`config.mk`:
```
export PLATFORM = ihp-sg13g2
export DESIGN_NAME = mimo_readout
export DESIGN_NICKNAME = d
export VERILOG_FILES = /design/src/rtl/mimo_readout.sv
export SDC_FILE = /design/constraint.sdc
export NUM_CORES = 1
export LEC_CHECK = 0
export ABC_AREA = 1
export BUFFER_PORTS_ARGS = -buffer_cell sg13g2_buf_2
export CORE_MARGIN = 20
export CORE_UTILIZATION = 49
export CTS_CLUSTER_SIZE = 4
export DETAILED_ROUTE_END_ITERATION = 10
export PLACE_DENSITY = 0.84
export SLEW_MARGIN = 5
export SYNTH_ARGS = -nofsm -noshare
export SYNTH_HDL_FRONTEND = slang
export SYNTH_SLANG_ARGS = --single-unit
```
`constraint.sdc`:
```
create_clock -name clk -period 1.43 [get_ports clk]
set_clock_uncertainty 0.2 [all_clocks]
set_input_delay 0.143 -clock clk [delete_from_list [all_inputs] [get_ports clk]]
set_output_delay 0.143 -clock clk [all_outputs]
set_load 0.005 [all_outputs]
```
`src/rtl/mimo_readout.sv`:
```
// ============================================================================
// mimo_readout: sequential unit-major readout of a bank of RAM units into a
// valid/ready stream, with optional clear-on-read.  Rev 1.0
// ============================================================================
`default_nettype none

module mimo_readout #(
  parameter int datBit   = 17,
  parameter int addrBit  = 9,
  parameter int totUnits = 31,
  localparam int UW      = (totUnits > 0) ? $clog2(totUnits + 1) : 1
) (
  input  logic                           clk,
  input  logic                           rst_n,
  input  logic                           start,
  input  logic                           clr_en,
  output logic                           busy,
  output logic                           done,
  output logic [addrBit:0]               ram_ra,
  input  logic [totUnits:0][datBit:0]    ram_rd,
  output logic [totUnits:0]              ram_we,
  output logic [addrBit:0]               ram_wa,
  output logic [datBit:0]                ram_wd,
  output logic [datBit:0]                m_data,
  output logic [UW-1:0]                  m_unit,
  output logic [addrBit:0]               m_addr,
  output logic                           m_valid,
  input  logic                           m_ready,
  output logic                           m_last
);

  typedef enum logic [1:0] {
    S_IDLE  = 2'd0,
    S_SCAN  = 2'd1,
    S_DRAIN = 2'd2,
    S_DONE  = 2'd3
  } state_t;

  state_t r_state;
  state_t w_state_nxt;

  // Issue-side counters and latched clear mode
  logic [addrBit:0] r_addr;
  logic [UW-1:0]    r_unit;
  logic             r_clr;

  // Tag of the read whose data arrives on ram_rd this cycle
  logic             r_pend_vld;
  logic [UW-1:0]    r_pend_unit;
  logic [addrBit:0] r_pend_addr;
  logic             r_pend_last;

  // Two-entry output FIFO
  logic [datBit:0]  r_f_data [2];
  logic [UW-1:0]    r_f_unit [2];
  logic [addrBit:0] r_f_addr [2];
  logic             r_f_last [2];
  logic             r_wp;
  logic             r_rp;
  logic [1:0]       r_cnt;

  logic             w_pop;
  logic [2:0]       w_occ;
  logic             w_issue;
  logic             w_last_issue;

  assign w_pop        = (r_cnt != 2'd0) && m_ready;
  assign w_occ        = {1'b0, r_cnt} + {2'b00, r_pend_vld} - {2'b00, w_pop};
  assign w_issue      = (r_state == S_SCAN) && (w_occ < 3'd2);
  assign w_last_issue = (r_unit == UW'(totUnits)) && (&r_addr);

  assign ram_ra  = r_addr;
  assign ram_wa  = r_addr;
  assign ram_wd  = '0;

  assign m_valid = (r_cnt != 2'd0);
  assign m_data  = r_f_data[r_rp];
  assign m_unit  = r_f_unit[r_rp];
  assign m_addr  = r_f_addr[r_rp];
  assign m_last  = r_f_last[r_rp];

  always_ff @(posedge clk or negedge rst_n) begin
    if (!rst_n) begin
      r_state <= S_IDLE;
    end else begin
      r_state <= w_state_nxt;
    end
  end

  always_comb begin
    w_state_nxt = r_state;
    busy        = 1'b0;
    done        = 1'b0;
    ram_we      = '0;
    case (r_state)
      S_IDLE: begin
        if (start) w_state_nxt = S_SCAN;
      end
      S_SCAN: begin
        busy = 1'b1;
        if (w_issue && w_last_issue) w_state_nxt = S_DRAIN;
      end
      S_DRAIN: begin
        busy = 1'b1;
        if (w_pop && r_f_last[r_rp]) w_state_nxt = S_DONE;
      end
      S_DONE: begin
        done        = 1'b1;
        w_state_nxt = S_IDLE;
      end
      default: w_state_nxt = S_IDLE;
    endcase
    // Write port clears the very location being read; RAM returns old data
    for (int u = 0; u <= totUnits; u++) begin
      if (r_unit == UW'(u)) ram_we[u] = w_issue && r_clr;
    end
  end

  always_ff @(posedge clk or negedge rst_n) begin
    if (!rst_n) begin
      r_addr <= '0;
      r_unit <= '0;
      r_clr  <= 1'b0;
    end else begin
      if ((r_state == S_IDLE) && start) r_clr <= clr_en;
      if (w_issue) begin
        if (&r_addr) begin
          r_addr <= '0;
          r_unit <= w_last_issue ? '0 : r_unit + UW'(1);
        end else begin
          r_addr <= r_addr + 1'b1;
        end
      end
    end
  end

  always_ff @(posedge clk or negedge rst_n) begin
    if (!rst_n) begin
      r_pend_vld  <= 1'b0;
      r_pend_unit <= '0;
      r_pend_addr <= '0;
      r_pend_last <= 1'b0;
    end else begin
      r_pend_vld <= w_issue;
      if (w_issue) begin
        r_pend_unit <= r_unit;
        r_pend_addr <= r_addr;
        r_pend_last <= w_last_issue;
      end
    end
  end

  always_ff @(posedge clk or negedge rst_n) begin
    if (!rst_n) begin
      for (int i = 0; i < 2; i++) begin
        r_f_data[i] <= '0;
        r_f_unit[i] <= '0;
        r_f_addr[i] <= '0;
        r_f_last[i] <= 1'b0;
      end
      r_wp  <= 1'b0;
      r_rp  <= 1'b0;
      r_cnt <= 2'd0;
    end else begin
      if (r_pend_vld) begin
        r_f_data[r_wp] <= ram_rd[r_pend_unit];
        r_f_unit[r_wp] <= r_pend_unit;
        r_f_addr[r_wp] <= r_pend_addr;
        r_f_last[r_wp] <= r_pend_last;
        r_wp           <= ~r_wp;
      end
      if (w_pop) r_rp <= ~r_rp;
      r_cnt <= r_cnt + {1'b0, r_pend_vld} - {1'b0, w_pop};
    end
  end

endmodule

`default_nettype wire

```
==> results of run 1 <==
## what timing repair did
item / in CTS / in global routing
hold buffers: 5 / 0
resized for setup: 119 / 176
setup buffers: 27 / 34
endpoints found under the hold margin: 6 / 0
setup endpoints to repair: 110 / 107
pin swaps: 45 / 124
## through the flow
step / utilization / total power (uW) / hold WS, ps / instances
2_1_floorplan: - / 4250 / 40.0 / 1855
3_3_place_gp: 0.715 / 4900 / 78.1 / 2677
3_5_place_dp: 0.716 / 4920 / 81.6 / 2679
4_1_cts: 0.763 / 7480 / 0.372 / 2733
5_1_grt: 0.802 / 7770 / 43.6 / 2761
6_report: 0.802 / 7590 / 39.7 / 2761
## flip-flops by register name, indices dropped and copies added, names as in the netlist
name,count
r_f_data,36
r_state,2
r_f_last,2
r_rp,1
ram_ra,10
r_pend_unit,5
r_pend_addr,10
r_wp,1
r_unit,5
r_f_addr,20
r_pend_last,1
r_cnt,2
r_clr,1
r_f_unit,10
r_pend_vld,1
## path summary, 6_finish.rpt
path,slack (ps),depth (start not counted),to
setup reg to reg,-240,17,r_cnt[1]
hold / removal,40,5,r_cnt[1]
min in group asynchronous,310,2,r_f_unit[3]
setup / recovery,-280,7,ram_we[31]
max in group asynchronous,290,4,r_cnt[0]
hold reg to reg,90,2,r_f_addr[3]
## cell families (layout without fill, tap and decap cells)
logic type                after synthesis  in the layout
other                                   1             18
AOI/OAI and AO/OA                     468            468
buffers and inverters                 412           1318
and+or+nand+nor                       799            799
muxes                                  35             35
xor gates and xnor gates               16             16
DFF                                   107            107
## power by group through the flow
stage | sequential [uW] | combinational (uW) | clock (uW)
6_report | 3860 | 1150 | 2570
3_5_place_dp | 3890 | 1030 | 0
5_1_grt | 3860 | 1210 | 2700
3_3_place_gp | 3890 | 1000 | 0
2_1_floorplan | 3890 | 362 | 0
4_1_cts | 3860 | 1050 | 2570
## worst min-delay path: cells and delay by family
| family | cells | cell delay, ps |
|---|---|---|
| AND/OR/NAND/NOR | 2 | 140 |
| XOR/XNOR | 1 | 60 |
| buffers and inverters | 2 | 160 |
## cells in the mapped netlist
| library cell | number | area [sq um] |
|---|---|---|
| nor2_2 | 3 | 32.7 |
| a22oi_1 | 8 | 86.8 |
| nand3b_1 | 11 | 140 |
| nor3_1 | 4 | 36.3 |
| xor2_1 | 3 | 43.5 |
| xnor2_1 | 13 | 189 |
| a21oi_1 | 240 | 2180 |
| o21ai_1 | 215 | 1950 |
| buf_1 | 74 | 537 |
| nand2_2 | 1 | 10.9 |
| dfrbpq_1 | 107 | 5240 |
| nand3_1 | 296 | 2690 |
| nor2_1 | 67 | 486 |
| nor4_1 | 4 | 43.5 |
| nand2_1 | 260 | 1890 |
| and2_1 | 6 | 54.4 |
| inv_1 | 223 | 1210 |
| inv_2 | 3 | 21.8 |
| a21o_1 | 5 | 63.5 |
| tielo | 1 | 7.26 |
| nor2b_1 | 2 | 18.1 |
| nand2b_1 | 142 | 1290 |
| buf_4 | 23 | 334 |
| buf_2 | 81 | 735 |
| mux2_1 | 35 | 635 |
| buf_8 | 8 | 189 |
| nor3_2 | 2 | 32.7 |
| nand4_1 | 1 | 10.9 |
## final cells by class
cell class              count  share of cell area
inverters                 226              0.0391
repair buffers           1070               0.379
flip-flops and latches    107               0.164
multi-input cells        1318               0.389
clock inverters             5            0.000853
tie cells                  18             0.00409
clock buffers              17              0.0235
## per-layer routing
metal	vias up	share of wire	wire length (microns)
Metal5	-	0.013	1360
Metal4	94	0.16	15800
Metal3	1826	0.42	42000
Metal2	8570	0.41	41600
Metal1	7925	-	-
==> flow_summary.json, run 1 <==
{
  "fin_crit_sh": 1.19,
  "violations": "fanout limit, setup timing",
  "nFillCells": 1531,
  "grt_pass1_vias": 16262,
  "antenna_found_initial": 0,
  "p_leak_uw": 0.841,
  "portBuffers": 669,
  "use_metal2": 0.482,
  "worstSetupStartpointType": "flip-flop",
  "multiInputGateArea_sq_mm": 0.0124,
  "p_per_area_mw_per_mm2": 238,
  "peakVddDrop_uv": 6390,
  "die_area_sq_mm": 0.0589,
  "timing.final.hold_violations": 0,
  "use_metal3": 0.309,
  "timing.critical_path.buf_inv": 2,
  "setup_viol": 79,
  "path_cells": "nand2_2, nor2_1, nand2_1, nor3_2, buf_1, and2_1, buf_2",
  "core_area_sq_mm": 0.0398,
  "overflow": 0,
  "clk-insertion-delay-late_ps": 300,
  "finalNetCount": 3339,
  "use_metal4": 0.0447,
  "setup_tns_ps": -13910,
  "synth_xor_xnor_area_share": 0.0115,
  "yosysWarningCount": 1,
  "postSynthAreaPerCell_sq_um": 11.0,
  "hp-start": "m_ready",
  "max_slew_margin": 0.889,
  "die_x_microns": 243,
  "drive_gt1_frac": 0.380,
  "synth_cell_types": 28,
  "firstDrtPassIters": 5,
  "track_usage": 0.205,
  "period_minus_slack_ps": 1710,
  "drv_slew": 0,
  "grt_max_degree": 17,
  "netlist_instances": 1838,
  "drt_iter0_drc": 2261,
  "layout_commonest_cell": "buf_2",
  "ios": 688,
  "dp_slack_ps": -250,
  "cpLargestDelayFamily": "simple AND/OR/NAND/NOR gates",
  "holdCritPathClass": "input pin to flip-flop",
  "status": "complete, but fails checks",
  "cts_buffer_depth": 2,
  "switching_share": 0.180,
  "cts_tree": "built",
  "synthSimpleGateAreaFrac": 0.334,
  "final_cell_mix": "buf_2 (746), nand3_1 (296), inv_1 (227), o21ai_1 (215), a21oi_1 (201)",
  "root_buffer": "buf_8",
  "syn_to_final_growth_pct": 58.4,
  "crit_type": "flip-flop to output port",
  "final.setup.worst_slack_ps": -278,
  "place_hpwl_mm": 81.4,
  "fmax_ghz": 0.586,
  "synth-compound-area-share": 0.212,
  "slowest_delay_ps": 250,
  "place_area_sq_mm": 0.0285,
  "final_antenna_net_count": 0,
  "start_util": 0.506,
  "via_per_inst": 6.67,
  "h-tree-depth": 4,
  "p_seq_frac": 0.509,
  "num_rows": 52,
  "grt_pass1_wl_mm": 132,
  "p_sw_uw": 1370,
  "max-cap-violations": 0,
  "totalWireLength_mm": 101,
  "critical_path.max_fanout": 5,
  "comb_power_share": 0.152,
  "netlist_area_sq_mm": 0.0202,
  "die_h_microns": 243,
  "rsz0062_at_grt": "true",
  "finalInstanceArea_sq_mm": 0.0319,
  "synth-seq-area-share": 0.260,
  "grt.busiest_layer": "Metal2",
  "internal_power_uw": 6220,
  "pwr-share-clk": 0.339,
  "synth_comb_area_leader": "simple AND/OR/NAND/NOR gates",
  "cts_sinks": 107,
  "path_clk_slew_ps": 30,
  "numCtsBuffers": 17,
  "gp_routability_congestion": 0.735,
  "seqCellArea_sq_mm": 0.00525,
  "n_tap_cell": 0,
  "critPathRequiredTime_ps": 1090,
  "drcViolationCount": 0,
  "r2r_start": "r_cnt[0]",
  "num_antenna_cells": 0,
  "cp_slowest_cell": "dfrbpq_1",
  "drv_fanout": 1,
  "synthMuxAreaShare": 0.0315,
  "worstMarginPinSlew_ps": 277,
  "timing.critical_path.from": "r_unit[0]",
  "synth_seq_cells": 107,
  "crit_path_end_kind": "output port",
  "drt-wirelength-per-cell_microns": 36.5,
  "vias": 18415,
  "cp.arrival_ps": 1360
}
No activity file was read; power rests on OpenSTA's default activity.
==> run 2: changes to the inputs <==
Settings changed: CORE_UTILIZATION 49 to 40, PLACE_DENSITY 0.84 to 0.71.
==> flow_summary.json, run 2 (synthesis results as in run 1) <==
{
  "drv_fanout": 1,
  "num_rows": 58,
  "drt_iter0_drc": 1481,
  "hold_slack_ps": 40.1,
  "via_per_inst": 6.21,
  "largest_reg_flops": 36,
  "totalWireLength_mm": 96.6,
  "final_antenna_net_count": 0,
  "fin_crit_sh": 1.21,
  "final.setup.worst_slack_ps": -296,
  "die_area_sq_mm": 0.0699,
  "die_h_microns": 264,
  "setup_viol": 76,
  "path_clk_slew_ps": 30,
  "gp_routability_congestion": 0.687,
  "syn_to_final_growth_pct": 61.8,
  "grt_pass1_vias": 16342,
  "drive_gt1_frac": 0.392,
  "antenna_found_initial": 1,
  "max_slew_margin": 0.891,
  "place_hpwl_mm": 82.1,
  "p_leak_uw": 1.33,
  "grt_max_degree": 17,
  "rsz0062_at_grt": "true",
  "worstMarginPinSlew_ps": 274,
  "reg_top3": "r_f_data (36), r_f_addr (20)",
  "rrSetupSlack_ps": -200,
  "holdCritPathClass": "input pin to flip-flop",
  "critical_path.max_fanout": 8,
  "fin_cells": 2750,
  "crit_path_end_kind": "output port",
  "finalNetCount": 3327,
  "drt-wirelength-per-cell_microns": 35.1,
  "violations": "fanout limit, setup timing",
  "p_per_area_mw_per_mm2": 231,
  "cts_tree": "built",
  "peakVddDrop_uv": 32100,
  "dp.cells": 2685,
  "clk-insertion-delay-late_ps": 300,
  "fmax_ghz": 0.579,
  "die_x_microns": 264,
  "ios": 688,
  "cts_sinks": 107,
  "use_metal3": 0.272,
  "max-cap-violations": 0,
  "drv_slew": 0,
  "h-tree-depth": 4,
  "grt_pass1_wl_mm": 133,
  "crit_end": "ram_we[0]",
  "rr_endpoint": "r_f_data[35]",
  "n_tap_cell": 0,
  "numCtsBuffers": 17,
  "track_usage": 0.173,
  "use_metal2": 0.406,
  "overflow": 0,
  "critPathRequiredTime_ps": 1090,
  "r2r_start": "r_pend_unit[2]",
  "final_cell_mix": "buf_2 (733), nand3_1 (296), inv_1 (227), o21ai_1 (215), nand2_1 (200)",
  "worstSetupStartpointType": "flip-flop",
  "start_util": 0.410,
  "crit_type": "flip-flop to output port",
  "regMostFlops": "r_f_data",
  "vias": 17076,
  "cts_buffer_depth": 2,
  "use_metal4": 0.0293,
  "firstDrtPassIters": 5,
  "reg2regPathDepth": 13,
  "grt.busiest_layer": "Metal2",
  "root_buffer": "buf_8",
  "timing.final.hold_violations": 0,
  "drcViolationCount": 0,
  "period_minus_slack_ps": 1730,
  "timing.critical_path.from": "r_cnt[0]",
  "cp.arrival_ps": 1380,
  "status": "complete, but fails checks",
  "portBuffers": 669,
  "layout_commonest_cell": "buf_2",
  "core_area_sq_mm": 0.0491
}
[run 2: changes by cell type in the layout (fill, tap and decap cells not counted), sizes merged]
cell	before	now
buf	1082	1068
dlygate4sd3	5	7
antennanp	0	1
[run 2: through the flow]
step           setup slack, ps  area [sq um]  utilization  TNS [ps]  total power [uW]
3_5_place_dp              -344         28600        0.581     -8380              4940
5_1_grt                   -416         32600        0.663    -22950              7740
6_report                  -296         32600        0.663    -14260              7550
3_3_place_gp              -323         28500        0.581     -5470              4920
2_1_floorplan              110         20300            -         0              4250
4_1_cts                   -293         31800        0.647    -14090              7510
[run 2: critical path, stage by stage (launching register included)]
cell and delay [ps]:
dfrbpq_1 180, inv_2 30, nand3_1 50, o21ai_1 80, nand2_1 60, nand3_1 100
buf_8 110, inv_8 30, nand3_1 70, buf_4 120, buf_8 90, nor2_2 60
buf_2 90
[run 2: timing repair]
action                                  CTS  global route
endpoints found under the hold margin     9             0
hold buffers                              7             0
endpoints found under the setup margin   99           112
pin swaps                               139           118
setup buffers                            32            20
resized for setup                       257           116
[run 2: layout make-up]
| cell class | instances | area [sq um] |
|---|---|---|
| fill | 2551 | 16500 |
| timing repair buffer | 1058 | 12600 |
| multi-input combinational | 1318 | 12500 |
| sequential | 107 | 5250 |
| inverter | 226 | 1260 |
| clock buffer | 17 | 749 |
| tie | 18 | 131 |
| clock inverter | 5 | 27.2 |
| antenna | 1 | 5.44 |
[run 2: worst min-delay path by stage]
stage,endpoint,startpoint,cells after the start
after floorplan,r_clr,rst_n,0
after global placement,r_f_unit[0],r_f_unit[0],2
after detailed placement,r_pend_addr[8],r_pend_addr[8],2
after CTS,r_state[1],m_ready,5
after global routing,r_state[1],m_ready,5
final,r_state[1],m_ready,5
[run 2: per-layer routing]
layer	vias to the layer above	routed length [microns]
Metal1	7889	-
Metal2	8046	42900
Metal3	1095	42500
Metal4	46	10500
Metal5	-	653
[run 2: report_power, final]
group | switching, uW | total, uW | internal, uW
Sequential | 5.99 | 3860 | 3850
Clock | 872 | 2560 | 1680
Combinational | 463 | 1130 | 666
==> run 3: changes to the inputs <==
Clock period 1.43 ns to 1.64 ns, I/O delays scaled along.
==> flow_summary.json, run 3 (synthesis results as in run 1) <==
{
  "drv_fanout": 1,
  "finalNetCount": 3297,
  "cp_slowest_cell": "dfrbpq_1",
  "critical_path.max_fanout": 5,
  "portBuffers": 669,
  "violations": "fanout limit, setup timing",
  "layout_commonest_cell": "buf_2",
  "worstSetupStartpointType": "flip-flop",
  "cpLargestDelayFamily": "simple AND/OR/NAND/NOR gates",
  "drt-wirelength-per-cell_microns": 34.7,
  "metal2Wirelength_mm": 42.9,
  "numCtsBuffers": 17,
  "antenna_found_initial": 1,
  "timing.final.hold_violations": 0,
  "cts_sinks": 107,
  "place_area_sq_mm": 0.0278,
  "max_slew_margin": 0.898,
  "grt_pass1_wl_mm": 129,
  "timing.critical_path.buf_inv": 5,
  "peakVddDrop_uv": 7520,
  "regMostFlops": "r_f_data",
  "totalWireLength_mm": 94.4,
  "cp.arrival_ps": 1500,
  "holdCritPathClass": "input pin to asynchronous set/reset pin",
  "gp_routability_congestion": 0.683,
  "p_leak_uw": 1.40,
  "root_buffer": "buf_8",
  "crit_type": "flip-flop to output port",
  "critPathRequiredTime_ps": 1280,
  "num_rows": 58,
  "firstDrtPassIters": 4,
  "slowest_delay_ps": 180,
  "via_per_inst": 6.12,
  "ios": 688,
  "drv_slew": 0,
  "drive_gt1_frac": 0.339,
  "syn_to_final_growth_pct": 49.0,
  "drcViolationCount": 0,
  "final_antenna_net_count": 0,
  "finalInstanceArea_sq_mm": 0.0300,
  "drt_iter0_drc": 1367,
  "crit_top_cell": "nand3_1",
  "largest_reg_flops": 36,
  "cts_buffer_depth": 2,
  "setup_viol": 34,
  "track_usage": 0.169,
  "max-cap-violations": 0,
  "p_per_area_mw_per_mm2": 218,
  "wl_metal4_mm": 8.87,
  "grt_pass1_vias": 15851,
  "die_h_microns": 264,
  "start_util": 0.410,
  "path_clk_slew_ps": 30,
  "grt_max_degree": 17,
  "path_cells": "inv_2, nand3_1, o21ai_1, nand2_1, nand3_1, buf_4, inv_4, nand3_1, buf_8, nor4_2, buf_2",
  "overflow": 0,
  "clk-insertion-delay-late_ps": 300,
  "status": "complete, but fails checks",
  "die_area_sq_mm": 0.0699,
  "rsz0062_at_grt": "true",
  "highest_layer": "Metal5",
  "final_cell_mix": "buf_2 (735), nand3_1 (296), nand2_1 (240), a21oi_1 (228), inv_1 (226)",
  "vias": 16648,
  "post-route-util": 0.611,
  "fin_crit_sh": 1.14,
  "crit_path_end_kind": "output port",
  "period_minus_slack_ps": 1860,
  "place_hpwl_mm": 82.6,
  "worstMarginPinSlew_ps": 255,
  "h-tree-depth": 4,
  "n_tap_cell": 0,
  "fmax_ghz": 0.536,
  "reg_top3": "r_f_data (36), r_f_addr (20)",
  "die_x_microns": 264,
  "wl_metal3_mm": 42.0,
  "cts_tree": "built",
  "core_area_sq_mm": 0.0491,
  "final.setup.worst_slack_ps": -225
}
run 3: what timing repair did:
item,4_1_cts,5_1_grt
pin swaps,9,59
setup buffers,11,15
hold endpoints to repair,6,0
gates resized for setup,68,120
hold buffers,7,0
endpoints found under the setup margin,64,79
run 3: report_power, final:
| group | switching [uW] | internal, uW |
|---|---|---|
| clock network | 756 | 1470 |
| logic | 387 | 555 |
| registers | 6.12 | 3360 |
| total | 1150 | 5390 |
run 3: per-stage QoR:
stage          hold WS, ps  setup slack [ps]  power (uW)  instances  setup TNS [ps]
2_1_floorplan         61.0               317        3710       1855               0
3_3_place_gp          77.6              33.6        4290       2662               0
3_5_place_dp          82.8              -356        4300       2669           -4380
4_1_cts               18.7             -88.7        6520       2707           -2260
5_1_grt               55.0              -311        6710       2720          -10640
6_report              55.6              -225        6540       2720           -6280
run 3: final timing paths:
path	slack (ps)	start	cells past startpoint	endpoint
worst max-delay path	-220	r_cnt[0]	11	ram_we[11]
worst min-delay path	60	rst_n	2	r_cnt[1]
worst max register to register	-10	r_cnt[0]	15	r_state[1]
worst min register to register	90	r_f_addr[9]	2	r_f_addr[9]
max in group asynchronous	750	rst_n	3	r_pend_unit[0]
min in group clk	60	m_ready	5	r_state[1]
run 3: per-layer routing:
layer	track usage	vias to the layer above
Metal1	-	7830
Metal2	0.392	7873
Metal3	0.268	913
Metal4	0.0267	32
Metal5	0.00278	-
run 3: final cells by class:
| class | count | area [sq um] |
|---|---|---|
| Fill cell | 2796 | 19100 |
| Multi-Input combinational cell | 1318 | 12200 |
| Timing Repair Buffer | 1028 | 10400 |
| Sequential cell | 107 | 5250 |
| Inverter | 226 | 1250 |
| Clock buffer | 17 | 749 |
| Tie cell | 18 | 131 |
| Clock inverter | 5 | 27.2 |
| Antenna cell | 1 | 5.44 |
run 3: worst reg2reg max path, delay by kind of cell, from the launching register on:
kind | cells | stage delay, ps
AND/OR/NAND/NOR | 8 | 590
buffers and inverters | 6 | 440
flip-flops | 1 | 170
AO/OA/AOI/OAI | 1 | 130
